[src/rtl/multdiv_pkg.sv]
// Shared types and constants for the iterative multiply/divide unit.
package multdiv_pkg;

  localparam int WIDTH_DEF = 32;

  localparam logic [4:0] OP_MULT = 5'b00110;
  localparam logic [4:0] OP_DIV  = 5'b00111;

  typedef enum logic [1:0] {
    IDLE,
    MUL,
    DIV,
    DONE
  } state_e;

endpackage

[src/rtl/multdiv_if.sv]
// Command/result bundle between the execute stage and multdiv_unit.
interface multdiv_if
  import multdiv_pkg::*;
#(
  parameter int WIDTH = WIDTH_DEF
);

  logic [WIDTH-1:0] data_operandA;
  logic [WIDTH-1:0] data_operandB;
  logic             ctrl_MULT;
  logic             ctrl_DIV;
  logic [WIDTH-1:0] data_result;
  logic             data_exception;
  logic             data_resultRDY;
  logic             busy;

  modport master (
    output data_operandA,
    output data_operandB,
    output ctrl_MULT,
    output ctrl_DIV,
    input  data_result,
    input  data_exception,
    input  data_resultRDY,
    input  busy
  );

  modport slave (
    input  data_operandA,
    input  data_operandB,
    input  ctrl_MULT,
    input  ctrl_DIV,
    output data_result,
    output data_exception,
    output data_resultRDY,
    output busy
  );

endinterface

[src/rtl/addsub_nbit.sv]
// N-bit adder/subtractor shared by the multiply add and divide trial subtract.
module addsub_nbit #(
  parameter int N = 33
) (
  input  logic [N-1:0] a,
  input  logic [N-1:0] b,
  input  logic         sub,
  output logic [N-1:0] y
);

  logic [N-1:0] b_x;

  assign b_x = sub ? ~b : b;
  assign y   = a + b_x + N'(sub);

endmodule

[src/rtl/multdiv_unit.sv]
// Iterative signed multiply / restoring divide, one bit per cycle.
module multdiv_unit
  import multdiv_pkg::*;
#(
  parameter int WIDTH = WIDTH_DEF
) (
  input  logic     clock,
  input  logic     reset,
  multdiv_if.slave bus
);

  localparam int CW = $clog2(WIDTH);

  state_e             state_q, state_d;
  logic [CW-1:0]      cnt_q, cnt_d;
  logic [2*WIDTH-1:0] acc_q, acc_d;
  logic [WIDTH-1:0]   opnd_q, opnd_d;
  logic               neg_q, neg_d;
  logic               div_q, div_d;
  logic               dz_q, dz_d;
  logic [WIDTH-1:0]   res_q, res_d;
  logic               exc_q, exc_d;
  logic               rdy_q, rdy_d;
  logic               busy_q, busy_d;

  logic             sign_a, sign_b;
  logic [WIDTH-1:0] mag_a, mag_b;

  assign sign_a = bus.data_operandA[WIDTH-1];
  assign sign_b = bus.data_operandB[WIDTH-1];
  assign mag_a  = sign_a ? (~bus.data_operandA + WIDTH'(1))
                         : bus.data_operandA;
  assign mag_b  = sign_b ? (~bus.data_operandB + WIDTH'(1))
                         : bus.data_operandB;

  // acc: MUL = {partial product, multiplier}; DIV = {remainder, quotient}
  logic [WIDTH:0] shl, add_a, add_b, add_y;
  logic           add_sub;

  assign shl     = {acc_q[2*WIDTH-1:WIDTH], acc_q[WIDTH-1]};
  assign add_sub = (state_q == DIV);
  assign add_a   = add_sub ? shl : {1'b0, acc_q[2*WIDTH-1:WIDTH]};
  assign add_b   = {1'b0, opnd_q};

  addsub_nbit #(.N(WIDTH+1)) u_addsub (
    .a   (add_a),
    .b   (add_b),
    .sub (add_sub),
    .y   (add_y)
  );

  logic [2*WIDTH-1:0] prod;
  logic [WIDTH-1:0]   quo;

  assign prod = neg_q ? (~acc_q + (2*WIDTH)'(1)) : acc_q;
  assign quo  = neg_q ? (~acc_q[WIDTH-1:0] + WIDTH'(1))
                      : acc_q[WIDTH-1:0];

  always_comb begin
    state_d = state_q;
    cnt_d   = cnt_q;
    acc_d   = acc_q;
    opnd_d  = opnd_q;
    neg_d   = neg_q;
    div_d   = div_q;
    dz_d    = dz_q;
    res_d   = res_q;
    exc_d   = exc_q;
    rdy_d   = 1'b0;
    busy_d  = busy_q;
    unique case (state_q)
      IDLE: begin
        cnt_d = '0;
        dz_d  = 1'b0;
        neg_d = sign_a ^ sign_b;
        if (bus.ctrl_MULT) begin
          state_d = MUL;
          div_d   = 1'b0;
          acc_d   = {{WIDTH{1'b0}}, mag_b};
          opnd_d  = mag_a;
          busy_d  = 1'b1;
        end else if (bus.ctrl_DIV) begin
          div_d  = 1'b1;
          acc_d  = {{WIDTH{1'b0}}, mag_a};
          opnd_d = mag_b;
          if (bus.data_operandB == '0) begin
            state_d = DONE;
            dz_d    = 1'b1;
          end else begin
            state_d = DIV;
            busy_d  = 1'b1;
          end
        end
      end
      MUL: begin
        acc_d = acc_q[0] ? {add_y, acc_q[WIDTH-1:1]}
                         : {1'b0, acc_q[2*WIDTH-1:1]};
        cnt_d = cnt_q + CW'(1);
        if (cnt_q == CW'(WIDTH-1)) state_d = DONE;
      end
      DIV: begin
        // negative trial difference means restore the shifted remainder
        acc_d = add_y[WIDTH]
              ? {shl[WIDTH-1:0], acc_q[WIDTH-2:0], 1'b0}
              : {add_y[WIDTH-1:0], acc_q[WIDTH-2:0], 1'b1};
        cnt_d = cnt_q + CW'(1);
        if (cnt_q == CW'(WIDTH-1)) state_d = DONE;
      end
      DONE: begin
        state_d = IDLE;
        rdy_d   = 1'b1;
        busy_d  = 1'b0;
        if (dz_q) begin
          res_d = '0;
          exc_d = 1'b1;
        end else if (div_q) begin
          res_d = quo;
          exc_d = ~neg_q & acc_q[WIDTH-1];
        end else begin
          res_d = prod[WIDTH-1:0];
          exc_d = prod[2*WIDTH-1:WIDTH] != {WIDTH{prod[WIDTH-1]}};
        end
      end
    endcase
  end

  always_ff @(posedge clock or negedge reset) begin
    if (!reset) begin
      state_q <= IDLE;
      cnt_q   <= '0;
      acc_q   <= '0;
      opnd_q  <= '0;
      neg_q   <= 1'b0;
      div_q   <= 1'b0;
      dz_q    <= 1'b0;
      res_q   <= '0;
      exc_q   <= 1'b0;
      rdy_q   <= 1'b0;
      busy_q  <= 1'b0;
    end else begin
      state_q <= state_d;
      cnt_q   <= cnt_d;
      acc_q   <= acc_d;
      opnd_q  <= opnd_d;
      neg_q   <= neg_d;
      div_q   <= div_d;
      dz_q    <= dz_d;
      res_q   <= res_d;
      exc_q   <= exc_d;
      rdy_q   <= rdy_d;
      busy_q  <= busy_d;
    end
  end

  assign bus.data_result    = res_q;
  assign bus.data_exception = exc_q;
  assign bus.data_resultRDY = rdy_q;
  assign bus.busy           = busy_q;

endmodule

[src/flat_wrapper.sv]
// flat-port wrapper written by rule: the top's interface ports become plain ports
module multdiv_unit_flat import multdiv_pkg::*;
#(
  parameter int WIDTH = WIDTH_DEF
)
  (clock, reset, bus_data_operandA, bus_data_operandB, bus_ctrl_MULT, bus_ctrl_DIV, bus_data_result, bus_data_exception, bus_data_resultRDY, bus_busy);
  multdiv_if #(.WIDTH(WIDTH)) bus_i ();
  input  logic clock;
  input  logic reset;
  input wire logic [$bits(bus_i.data_operandA)-1:0] bus_data_operandA;
  input wire logic [$bits(bus_i.data_operandB)-1:0] bus_data_operandB;
  input wire logic [$bits(bus_i.ctrl_MULT)-1:0] bus_ctrl_MULT;
  input wire logic [$bits(bus_i.ctrl_DIV)-1:0] bus_ctrl_DIV;
  output wire logic [$bits(bus_i.data_result)-1:0] bus_data_result;
  output wire logic [$bits(bus_i.data_exception)-1:0] bus_data_exception;
  output wire logic [$bits(bus_i.data_resultRDY)-1:0] bus_data_resultRDY;
  output wire logic [$bits(bus_i.busy)-1:0] bus_busy;
  assign bus_i.data_operandA = bus_data_operandA;
  assign bus_i.data_operandB = bus_data_operandB;
  assign bus_i.ctrl_MULT = bus_ctrl_MULT;
  assign bus_i.ctrl_DIV = bus_ctrl_DIV;
  assign bus_data_result = bus_i.data_result;
  assign bus_data_exception = bus_i.data_exception;
  assign bus_data_resultRDY = bus_i.data_resultRDY;
  assign bus_busy = bus_i.busy;
  multdiv_unit #(.WIDTH(WIDTH)) u_core (.clock(clock), .reset(reset), .bus(bus_i));
endmodule
[config.mk]
export PLATFORM = ihp-sg13g2
export DESIGN_NAME = multdiv_unit_flat
export DESIGN_NICKNAME = d
export VERILOG_FILES = /design/src/rtl/multdiv_pkg.sv /design/src/rtl/multdiv_if.sv /design/src/rtl/addsub_nbit.sv /design/src/rtl/multdiv_unit.sv /design/src/flat_wrapper.sv
export SDC_FILE = /design/constraint.sdc
export NUM_CORES = 1
export LEC_CHECK = 0
export ABC_AREA = 1
export BUFFER_PORTS_ARGS = -buffer_cell sg13g2_buf_2
export CAP_MARGIN = 5
export CORE_MARGIN = 25
export CORE_UTILIZATION = 28
export CTS_BUF_LIST = sg13g2_buf_2
export CTS_CLUSTER_DIAMETER = 200
export DETAILED_ROUTE_END_ITERATION = 8
export PLACE_DENSITY_LB_ADDON = 0.2
export SLEW_MARGIN = 20
export SYNTH_ARGS = -nofsm -noshare
export SYNTH_HDL_FRONTEND = slang
export SYNTH_HIERARCHICAL = 1
export SYNTH_SLANG_ARGS = --single-unit
[constraint.sdc]
create_clock -name clock -period 4.6 [get_ports clock]
set_input_delay 0.23 -clock clock [delete_from_list [all_inputs] [get_ports clock]]
set_output_delay 0.23 -clock clock [all_outputs]
set_load 0.02 [all_outputs]
==> impl_metrics.prom, run 1 <==
# TYPE chip_impl_metric gauge
chip_impl_metric{name="fin_worst_skew",unit="ns"} 0.0314
chip_impl_metric{name="cell_count_after_synthesis",unit=""} 1948
chip_impl_metric{name="die_area",unit="µm²"} 111000
chip_impl_metric{name="final-setup-viol-count",unit=""} 0
chip_impl_metric{name="drc_errors",unit=""} 0
chip_impl_metric{name="grt_remaining_overflow",unit=""} 0
chip_impl_metric{name="post_cts_resized",unit=""} 0
chip_impl_metric{name="grt_usage",unit=""} 0.0747
chip_impl_metric{name="ys_ff_latch",unit=""} 141
chip_impl_metric{name="first_global_vias",unit=""} 13600
chip_impl_metric{name="chipHeight",unit="µm"} 333
chip_impl_info{name="result_of_the_run",value="complete, but fails checks"} 1
chip_impl_info{name="most_area_consuming_cells_after_synthesis",value="sg13g2_dfrbpq_1 (31%), sg13g2_nand2_1 (9.5%), sg13g2_o21ai_1 (7.8%)"} 1
chip_impl_metric{name="synth.yosys.seq_area_share",unit=""} 0.307
chip_impl_metric{name="cts_sinks",unit=""} 141
chip_impl_metric{name="number_of_iterations_in_the_first_detailed_routing_pass",unit=""} 6
chip_impl_metric{name="tightest_slew",unit="ns"} 0.392
chip_impl_metric{name="maximum_single_stage_delay_on_the_critical_path",unit="ns"} 0.43
chip_impl_metric{name="final_net_count",unit=""} 2214
chip_impl_info{name="post_synth_most_frequent_cells",value="sg13g2_nand2_1 (294), sg13g2_inv_1 (272), sg13g2_nor2_1 (234)"} 1
chip_impl_info{name="yosysTopAreaCell",value="sg13g2_dfrbpq_1"} 1
chip_impl_metric{name="post_layout_nonfiller_instances",unit=""} 2157
chip_impl_info{name="cts_tree",value="done"} 1
chip_impl_metric{name="port_buffers",unit=""} 102
chip_impl_metric{name="core",unit="µm²"} 79100
chip_impl_metric{name="synthDominantCellAreaShare",unit=""} 0.307
chip_impl_metric{name="drive_above_1_share",unit=""} 0.0946
chip_impl_metric{name="fin_tns_setup",unit="ns"} 0
chip_impl_info{name="worstSetupStartpointType",value="input port"} 1
chip_impl_metric{name="cap_violations",unit=""} 0
chip_impl_metric{name="synthesis.area",unit="µm²"} 22500
chip_impl_metric{name="routed_wirelength",unit="µm"} 64000
chip_impl_metric{name="maximum_number_of_pins_on_one_net_before_global_route_repair",unit=""} 17
chip_impl_metric{name="whs",unit="ns"} 0.0681
chip_impl_metric{name="finalCritPeriodShare",unit=""} 0.884
chip_impl_metric{name="synth_warnings",unit=""} 5
chip_impl_metric{name="drt.antenna.violating_nets",unit=""} 0
chip_impl_metric{name="core.rowCount",unit=""} 74
chip_impl_metric{name="post-route-util",unit=""} 0.309
chip_impl_metric{name="timing.max_slew.rel_slack",unit=""} 0.844
chip_impl_metric{name="insertion_delay",unit="ns"} 0.49
chip_impl_metric{name="final-hold-violation-count",unit=""} 0
chip_impl_metric{name="average_footprint_of_a_synthesized_cell",unit="µm²"} 11.5
chip_impl_info{name="grt_setup_unrepaired",value="false"} 1
chip_impl_metric{name="finalCriticalPeriod",unit="ns"} 4.07
chip_impl_metric{name="worst_setup_hold_path_clk_slew",unit="ns"} 0.08
chip_impl_metric{name="dp_cells",unit=""} 2072
chip_impl_metric{name="initialDrtViolationCount",unit=""} 837
chip_impl_metric{name="initial_antenna_violation_count",unit=""} 1
chip_impl_info{name="worst_path_most_repeated_cell",value="sg13g2_nor2_1"} 1
chip_impl_metric{name="post-dp-hpwl",unit="µm"} 52300
chip_impl_info{name="cts_root_buf",value="sg13g2_buf_2"} 1
chip_impl_metric{name="arrival",unit="ns"} 4.45
chip_impl_metric{name="maxSlewViolCount",unit=""} 0
chip_impl_metric{name="critical_path.max_fanout",unit=""} 4
chip_impl_metric{name="area.sequential",unit="µm²"} 6910
chip_impl_metric{name="taps_inserted",unit=""} 0
chip_impl_info{name="criticalPathCategory",value="in2reg"} 1
chip_impl_metric{name="routed_wire_length_per_instance",unit="µm"} 29.7
chip_impl_metric{name="required",unit="ns"} 4.98
chip_impl_metric{name="cts_buffer_count",unit=""} 49
chip_impl_metric{name="initial_utilization",unit=""} 0.284
chip_impl_metric{name="maxClockFrequency",unit="GHz"} 0.246
chip_impl_metric{name="vias",unit=""} 13600
chip_impl_metric{name="fanout_violations",unit=""} 1
chip_impl_metric{name="h-tree-depth",unit=""} 5
chip_impl_metric{name="netlist-cell-type-count",unit=""} 32
chip_impl_metric{name="globalplace.congestion",unit=""} 0.510
chip_impl_info{name="synth-main-ff-cell",value="sg13g2_dfrbpq_1"} 1
chip_impl_metric{name="layout.filler_cells",unit=""} 5581
chip_impl_info{name="violations",value="max-fanout violations"} 1
chip_impl_info{name="cpMaxStageDelayCell",value="sg13g2_dlygate4sd3_1"} 1
chip_impl_metric{name="area_occupied_by_multi_input_gates",unit="µm²"} 13100
chip_impl_metric{name="area_delta_synth_final",unit="%"} 8.69
chip_impl_metric{name="synthesis.nets",unit=""} 2016
chip_impl_metric{name="n_antenna_cell",unit=""} 0
chip_impl_info{name="worst_hold_path_type",value="in2reg"} 1
chip_impl_metric{name="deepest_clock_path_buffer_count",unit=""} 3
chip_impl_metric{name="top_level_i_o_count",unit=""} 103
chip_impl_metric{name="first_pass_grt_wire_length",unit="µm"} 96200
chip_impl_metric{name="via_per_inst",unit=""} 6.31
chip_impl_info{name="synth.most_common_cell",value="sg13g2_nand2_1"} 1
chip_impl_info{name="worst_setup_path_end_kind",value="register"} 1
chip_impl_metric{name="die_span_in_x",unit="µm"} 333
## layout make-up
type	count	share of cell area
Inverter	273	0.0610
Sequential cell	141	0.283
Clock buffer	49	0.0182
Multi-Input combinational cell	1407	0.538
Timing Repair Buffer	273	0.0975
Clock inverter	13	0.00289
Tie cell	1	0.000297
## registers in the layout, summed over array words and instances (netlist names)
name	flops
u_core/bus.busy	1
u_core/state_q	2
u_core/neg_q	1
u_core/dz_q	1
u_core/cnt_q	5
u_core/bus.data_exception	1
u_core/bus.data_result	32
u_core/div_q	1
u_core/acc_q	64
u_core/bus.data_resultRDY	1
u_core/opnd_q	32
## metal layers
| metal | vias to the layer above | global-route usage | routed length [µm] |
|---|---|---|---|
| Metal5 | - | 0 | 19 |
| Metal1 | 6852 | - | - |
| Metal2 | 6423 | 0.185 | 33500 |
| Metal4 | 4 | 0.00152 | 2120 |
| Metal3 | 327 | 0.119 | 28400 |
## worst paths after layout
check,slack [ns],start,depth (start not counted),end
worst min-delay path,0.07,bus_data_operandB[5],4,u_core/opnd_q[5]
worst max register to register,0.54,u_core/state_q[1],38,u_core/acc_q[53]
min in group asynchronous,0.31,reset,2,u_core/acc_q[7]
worst max-delay path,0.53,bus_data_operandB[0],29,u_core/opnd_q[31]
worst min register to register,0.29,u_core/bus.data_result[0],2,u_core/bus.data_result[0]
max in group asynchronous,3.10,reset,6,u_core/acc_q[53]
## metrics by stage
step / instance area [µm²] / worst slack [ns]
global route: 24400 / 0.101
global placement: 23600 / 0.724
finish: 24400 / 0.532
detailed placement: 23600 / 0.587
CTS: 24300 / 0.562
floorplan: 22500 / 1.19
## placed cells by master, fill, tap and decap left out, types with 6 or more instances in the layout
cell | synthesis | layout
sg13g2_nand2_1 | 294 | 294
sg13g2_inv_1 | 272 | 285
sg13g2_nor2_1 | 234 | 234
sg13g2_o21ai_1 | 193 | 193
sg13g2_buf_2 | 0 | 152
sg13g2_buf_1 | 123 | 146
sg13g2_dfrbpq_1 | 141 | 141
sg13g2_a21oi_1 | 137 | 137
sg13g2_nand3_1 | 87 | 87
sg13g2_xnor2_1 | 86 | 86
sg13g2_nor3_1 | 79 | 79
sg13g2_a22oi_1 | 77 | 77
sg13g2_xor2_1 | 54 | 54
sg13g2_nand2_2 | 37 | 37
sg13g2_a221oi_1 | 33 | 33
sg13g2_nand2b_1 | 30 | 30
sg13g2_dlygate4sd3_1 | 0 | 23
sg13g2_nor2b_1 | 16 | 16
sg13g2_nand4_1 | 13 | 13
sg13g2_nand3b_1 | 8 | 8
sg13g2_nor3_2 | 6 | 6
sg13g2_nor4_1 | 6 | 6
## worst max-delay path, delay by kind of cell
family | cells | cell delay, ns
AND/OR/NAND/NOR | 22 | 2.74
buffers and inverters | 6 | 1.39
AO/OA/AOI/OAI | 1 | 0.08
## kinds of logic after synthesis
kind of cell           count (synthesis)  synth area share
AO/OA/AOI/OAI                        442             0.193
AND/OR/NAND/NOR                      820             0.297
XOR/XNOR                             140            0.0904
multiplexers                           5           0.00403
other                                  1          0.000323
flip-flops                           141             0.307
buffers and inverters                399             0.108
## repair_timing
action,4_1_cts,5_1_grt
hold buffers,17,6
setup buffers,0,0
endpoints found under the hold margin,12,5
Power of run 1 is left out: the tool's default activity adds up to more than one toggle a clock period on the data nets, which glitch-free logic cannot reach.
==> inputs of run 2 (changes only) <==
- PLACE_DENSITY: unset -> 0.52
- PLACE_DENSITY_LB_ADDON: 0.2 -> unset
==> impl_metrics.prom, run 2 (synthesis gave the netlist of run 1 again) <==
# TYPE chip_impl_metric gauge
chip_impl_metric{name="globalplace.congestion",unit=""} 0.520
chip_impl_info{name="result_of_the_run",value="complete, but fails checks"} 1
chip_impl_metric{name="min_delay_path_depth",unit=""} 4
chip_impl_metric{name="port_buffers",unit=""} 102
chip_impl_metric{name="die_area",unit="µm²"} 111000
chip_impl_metric{name="chipHeight",unit="µm"} 333
chip_impl_metric{name="die_span_in_x",unit="µm"} 333
chip_impl_info{name="timing.hold.worst_endpoint",value="u_core/opnd_q[5]"} 1
chip_impl_metric{name="initial_utilization",unit=""} 0.284
chip_impl_metric{name="largest_reg_flops",unit=""} 64
chip_impl_metric{name="taps_inserted",unit=""} 0
chip_impl_metric{name="post_layout_nonfiller_instances",unit=""} 2149
chip_impl_metric{name="fin_tns_setup",unit="ns"} 0
chip_impl_metric{name="maxSlewViolCount",unit=""} 0
chip_impl_info{name="grt_setup_unrepaired",value="false"} 1
chip_impl_metric{name="cts_buffer_count",unit=""} 49
chip_impl_metric{name="detailed_place.area",unit="µm²"} 23500
chip_impl_info{name="cts_tree",value="done"} 1
chip_impl_metric{name="drive_above_1_share",unit=""} 0.0949
chip_impl_info{name="worstSetupStartpointType",value="register"} 1
chip_impl_metric{name="maximum_single_stage_delay_on_the_critical_path",unit="ns"} 0.25
chip_impl_metric{name="timing.max_slew.rel_slack",unit=""} 0.854
chip_impl_info{name="critical_path.reg2reg.startpoint",value="u_core/state_q[1]"} 1
chip_impl_info{name="worst_setup_path_end_kind",value="register"} 1
chip_impl_info{name="crit-reg2reg-capture",value="u_core/acc_q[59]"} 1
chip_impl_metric{name="grt_remaining_overflow",unit=""} 0
chip_impl_metric{name="post_cts_resized",unit=""} 0
chip_impl_info{name="layout.cells.most_common",value="sg13g2_nand2_1"} 1
chip_impl_metric{name="final_cell_area",unit="µm²"} 24300
chip_impl_metric{name="dp_cells",unit=""} 2070
chip_impl_metric{name="top_level_i_o_count",unit=""} 103
chip_impl_metric{name="initialDrtViolationCount",unit=""} 840
chip_impl_metric{name="deepest_clock_path_buffer_count",unit=""} 3
chip_impl_metric{name="worst_setup_hold_path_clk_slew",unit="ns"} 0.08
chip_impl_metric{name="grt_usage",unit=""} 0.0716
chip_impl_metric{name="first_pass_grt_wire_length",unit="µm"} 93600
chip_impl_info{name="worst_path_most_repeated_cell",value="sg13g2_nand2_2"} 1
chip_impl_metric{name="maximum_number_of_pins_on_one_net_before_global_route_repair",unit=""} 17
chip_impl_metric{name="via_per_inst",unit=""} 6.35
chip_impl_info{name="cts_root_buf",value="sg13g2_buf_2"} 1
chip_impl_metric{name="area_delta_synth_final",unit="%"} 8.16
chip_impl_info{name="worst_hold_path_type",value="in2reg"} 1
chip_impl_metric{name="timing.reg2reg.worst_path_depth",unit=""} 37
chip_impl_metric{name="finalCriticalPeriod",unit="ns"} 4.12
chip_impl_metric{name="arrival",unit="ns"} 4.46
chip_impl_metric{name="post-route-util",unit=""} 0.308
chip_impl_metric{name="critical_path.max_fanout",unit=""} 8
chip_impl_metric{name="core.rowCount",unit=""} 74
chip_impl_metric{name="final-hold-violation-count",unit=""} 0
chip_impl_metric{name="fanout_violations",unit=""} 1
chip_impl_metric{name="number_of_iterations_in_the_first_detailed_routing_pass",unit=""} 5
chip_impl_metric{name="finalCritPeriodShare",unit=""} 0.895
chip_impl_metric{name="fin_worst_skew",unit="ns"} 0.0201
chip_impl_metric{name="post-dp-hpwl",unit="µm"} 50700
chip_impl_metric{name="maxClockFrequency",unit="GHz"} 0.243
chip_impl_metric{name="first_global_vias",unit=""} 13500
chip_impl_metric{name="drc_errors",unit=""} 0
chip_impl_metric{name="insertion_delay",unit="ns"} 0.46
chip_impl_metric{name="initial_antenna_violation_count",unit=""} 0
chip_impl_metric{name="routed_wirelength",unit="µm"} 61500
chip_impl_metric{name="reg2reg_setup_slack",unit="ns"} 0.48
chip_impl_metric{name="h-tree-depth",unit=""} 5
chip_impl_metric{name="cap_violations",unit=""} 0
chip_impl_metric{name="final-setup-viol-count",unit=""} 0
chip_impl_info{name="violations",value="max-fanout violations"} 1
chip_impl_metric{name="core",unit="µm²"} 79100
chip_impl_info{name="mostFrequentLayoutCells",value="sg13g2_nand2_1 (294), sg13g2_inv_1 (285), sg13g2_nor2_1 (234)"} 1
chip_impl_info{name="worstHoldStart",value="bus_data_operandB[5]"} 1
chip_impl_metric{name="routed_wire_length_per_instance",unit="µm"} 28.6
chip_impl_metric{name="cts_sinks",unit=""} 141
chip_impl_info{name="cpMaxStageDelayCell",value="sg13g2_buf_1"} 1
chip_impl_metric{name="vias",unit=""} 13600
chip_impl_metric{name="final_net_count",unit=""} 2206
chip_impl_metric{name="required",unit="ns"} 4.94
chip_impl_info{name="registers.top_by_ff_count",value="u_core/acc_q"} 1
chip_impl_metric{name="tightest_slew",unit="ns"} 0.367
chip_impl_info{name="criticalPathCategory",value="reg2reg"} 1
chip_impl_metric{name="n_antenna_cell",unit=""} 0
chip_impl_metric{name="drt.antenna.violating_nets",unit=""} 0
## run 2: changes by cell type in the layout (fill, tap and decap cells not counted), sizes merged
| cell | before | now |
|---|---|---|
| buf | 299 | 297 |
| dlygate4sd3 | 23 | 17 |
## run 2: final cells by class
type                            instances  area, µm²
Timing Repair Buffer                  265       2270
Sequential cell                       141       6910
Clock buffer                           49        445
Inverter                              273       1490
Fill cell                            5565      54800
Clock inverter                         13       70.8
Multi-Input combinational cell       1407      13100
Tie cell                                1       7.26
## run 2: worst max-delay path by stage
stage                      startpoint  depth (start not counted)  slack [ns]                to
floorplan           u_core/state_q[1]                         41        1.19  u_core/acc_q[34]
global placement    u_core/state_q[1]                         37        0.68  u_core/acc_q[53]
detailed placement  u_core/state_q[1]                         37        0.53  u_core/acc_q[59]
CTS                 u_core/state_q[1]                         37        0.54  u_core/acc_q[59]
global route        u_core/state_q[1]                         37        0.06  u_core/acc_q[59]
finish              u_core/state_q[1]                         37        0.48  u_core/acc_q[59]
## run 2: timing repair
action | CTS | global route
hold endpoints to repair | 0 | 14
setup buffers | 0 | 0
hold buffers | 0 | 17
## run 2: metrics by stage
step / setup WS [ns] / hold WS (ns)
global placement: 0.681 / 0.285
CTS: 0.540 / 0.000481
global route: 0.0601 / 0.0195
finish: 0.483 / 0.0907
floorplan: 1.19 / 0.269
detailed placement: 0.535 / 0.281
## run 2: per-layer routing
metal   wire, µm  vias up  track usage  share of wire
Metal2     32000     6387        0.180           0.52
Metal4      2590        2    0.0000760          0.042
Metal1         -     6857            -              -
Metal3     26800      397        0.113           0.44
Metal5         1        -            0       0.000016
## run 2: critical path: cells and delay by family, from the launching register on
family	cells	cell delay [ns]
AND/OR/NAND/NOR	25	1.98
flip-flops	1	0.22
buffers and inverters	8	1.35
XOR/XNOR	2	0.29
AO/OA/AOI/OAI	2	0.15
Power of run 2 is left out for the same reason.
==> inputs of run 3 (changes only) <==
- CORE_UTILIZATION: 28 -> 63
- PLACE_DENSITY: 0.52 -> 0.93
==> impl_metrics.prom, run 3 (synthesis gave the netlist of run 1 again) <==
# TYPE chip_impl_metric gauge
chip_impl_metric{name="timing.max_slew.rel_slack",unit=""} 0.860
chip_impl_metric{name="cap_violations",unit=""} 0
chip_impl_metric{name="initialDrtViolationCount",unit=""} 1438
chip_impl_info{name="result_of_the_run",value="complete, but fails checks"} 1
chip_impl_metric{name="n_antenna_cell",unit=""} 0
chip_impl_metric{name="grt_remaining_overflow",unit=""} 0
chip_impl_metric{name="maximum_single_stage_delay_on_the_critical_path",unit="ns"} 0.23
chip_impl_metric{name="number_of_iterations_in_the_first_detailed_routing_pass",unit=""} 5
chip_impl_info{name="cpMaxStageDelayCell",value="sg13g2_buf_1"} 1
chip_impl_metric{name="fanout_violations",unit=""} 1
chip_impl_metric{name="die_area",unit="µm²"} 57100
chip_impl_metric{name="fin_worst_skew",unit="ns"} 0.0333
chip_impl_metric{name="wirelength_metal2",unit="µm"} 25800
chip_impl_metric{name="layout.filler_cells",unit=""} 1714
chip_impl_metric{name="core",unit="µm²"} 34900
chip_impl_metric{name="taps_inserted",unit=""} 0
chip_impl_metric{name="maxSlewViolCount",unit=""} 0
chip_impl_metric{name="final_net_count",unit=""} 2194
chip_impl_metric{name="post-dp-hpwl",unit="µm"} 44000
chip_impl_metric{name="routed_wire_length_per_instance",unit="µm"} 25.3
chip_impl_metric{name="finalCriticalPeriod",unit="ns"} 4.13
chip_impl_metric{name="final-setup-viol-count",unit=""} 0
chip_impl_info{name="worst_hold_path_type",value="in2reg"} 1
chip_impl_metric{name="drc_errors",unit=""} 0
chip_impl_metric{name="area.sequential",unit="µm²"} 6910
chip_impl_info{name="layout.cells.most_common",value="sg13g2_nand2_1"} 1
chip_impl_info{name="criticalPathCategory",value="reg2reg"} 1
chip_impl_metric{name="die_span_in_x",unit="µm"} 239
chip_impl_metric{name="routed_wirelength",unit="µm"} 54200
chip_impl_info{name="cts_tree",value="done"} 1
chip_impl_metric{name="port_buffers",unit=""} 102
chip_impl_metric{name="drt.antenna.violating_nets",unit=""} 0
chip_impl_metric{name="drive_above_1_share",unit=""} 0.0950
chip_impl_metric{name="maxClockFrequency",unit="GHz"} 0.242
chip_impl_metric{name="globalplace.congestion",unit=""} 0.555
chip_impl_metric{name="h-tree-depth",unit=""} 5
chip_impl_info{name="worst_path_dominant_cell_family",value="simple AND/OR/NAND/NOR gates"} 1
chip_impl_metric{name="finalCritPeriodShare",unit=""} 0.897
chip_impl_metric{name="fin_tns_setup",unit="ns"} 0
chip_impl_metric{name="arrival",unit="ns"} 4.44
chip_impl_info{name="grt_setup_unrepaired",value="false"} 1
chip_impl_info{name="worst_path_most_repeated_cell",value="sg13g2_nand2_2"} 1
chip_impl_metric{name="initial_utilization",unit=""} 0.645
chip_impl_metric{name="route.metal3.wl",unit="µm"} 22300
chip_impl_metric{name="worst_setup_hold_path_clk_slew",unit="ns"} 0.06
chip_impl_metric{name="top_level_i_o_count",unit=""} 103
chip_impl_metric{name="vias",unit=""} 14400
chip_impl_info{name="registers.top_by_ff_count",value="u_core/acc_q"} 1
chip_impl_metric{name="first_pass_grt_wire_length",unit="µm"} 84200
chip_impl_info{name="cts_root_buf",value="sg13g2_buf_2"} 1
chip_impl_metric{name="insertion_delay",unit="ns"} 0.45
chip_impl_info{name="worst_setup_path_end_kind",value="register"} 1
chip_impl_metric{name="deepest_clock_path_buffer_count",unit=""} 3
chip_impl_metric{name="grt_usage",unit=""} 0.121
chip_impl_metric{name="via_per_inst",unit=""} 6.74
chip_impl_metric{name="first_global_vias",unit=""} 13000
chip_impl_info{name="worstSetupStartpointType",value="register"} 1
chip_impl_metric{name="core.rowCount",unit=""} 49
chip_impl_metric{name="maximum_number_of_pins_on_one_net_before_global_route_repair",unit=""} 17
chip_impl_metric{name="largest_reg_flops",unit=""} 64
chip_impl_metric{name="cts_buffer_count",unit=""} 49
chip_impl_metric{name="tightest_slew",unit="ns"} 0.351
chip_impl_info{name="mostFrequentLayoutCells",value="sg13g2_nand2_1 (294), sg13g2_inv_1 (285), sg13g2_nor2_1 (234)"} 1
chip_impl_metric{name="area_delta_synth_final",unit="%"} 7.32
chip_impl_metric{name="area_occupied_by_multi_input_gates",unit="µm²"} 13100
chip_impl_metric{name="final-hold-violation-count",unit=""} 0
chip_impl_metric{name="cts_sinks",unit=""} 141
chip_impl_metric{name="required",unit="ns"} 4.91
chip_impl_metric{name="route.metal4.wl",unit="µm"} 5970
chip_impl_metric{name="chipHeight",unit="µm"} 239
chip_impl_info{name="violations",value="max-fanout violations"} 1
chip_impl_metric{name="critical_path.max_fanout",unit=""} 8
chip_impl_metric{name="worstPathBufferInverterCount",unit=""} 8
chip_impl_metric{name="initial_antenna_violation_count",unit=""} 0
run 3: cell types whose count changed in the layout (fill, tap and decap cells not counted), sizes merged:
cell and delta:
dlygate4sd3 -11, buf -1
run 3: final cells by class:
| cell class | count | share of cell area |
|---|---|---|
| multi-input cells | 1407 | 0.544 |
| flip-flops and latches | 141 | 0.286 |
| repair buffers | 253 | 0.0861 |
| inverters | 273 | 0.0618 |
| clock buffers | 49 | 0.0184 |
| clock inverters | 13 | 0.00293 |
| tie cells | 1 | 0.000301 |
run 3: worst paths after layout:
check                                             endpoint  cells after the start                        from  slack, ns
max in group asynchronous                u_core/opnd_q[28]                      7                       reset       2.93
worst min-delay path                      u_core/opnd_q[0]                      3        bus_data_operandB[0]       0.06
worst max register to register            u_core/acc_q[46]                     38           u_core/state_q[1]       0.47
worst min register to register  u_core/bus.data_result[16]                      2  u_core/bus.data_result[16]       0.29
worst max-delay path                      u_core/acc_q[46]                     38           u_core/state_q[1]       0.47
min in group asynchronous       u_core/bus.data_result[11]                      2                       reset       0.37
run 3: worst register-to-register path, delay by kind of cell (launching register included):
kind,cells,stage delay (ns)
AOI/OAI and AO/OA,3,0.23
xor gates and xnor gates,1,0.16
buffers and inverters,8,1.24
DFF,1,0.22
and+or+nand+nor,26,2.17
run 3: per-layer routing:
layer,GRT usage,part of all wire
Metal5,0,0.0020
Metal4,0.0110,0.11
Metal3,0.178,0.41
Metal2,0.310,0.48
run 3: through the flow:
step,cell area (µm²),setup WS (ns),instances,util,hold WS (ns)
after floorplan,22500,1.19,1948,-,0.269
after global placement,23500,0.913,2069,0.675,0.279
after CTS,24100,0.541,2132,0.690,0.0213
after global routing,24100,0.0444,2137,0.693,0.00294
final,24100,0.475,2137,0.693,0.0603
after detailed placement,23500,0.593,2069,0.675,0.283
run 3: repair_timing:
action	CTS	global route
endpoints found under the hold margin	3	5
gates resized for setup	0	1
setup endpoints to repair	0	2
hold buffers	1	5
setup buffers	0	0
Power of run 3 is left out for the same reason.
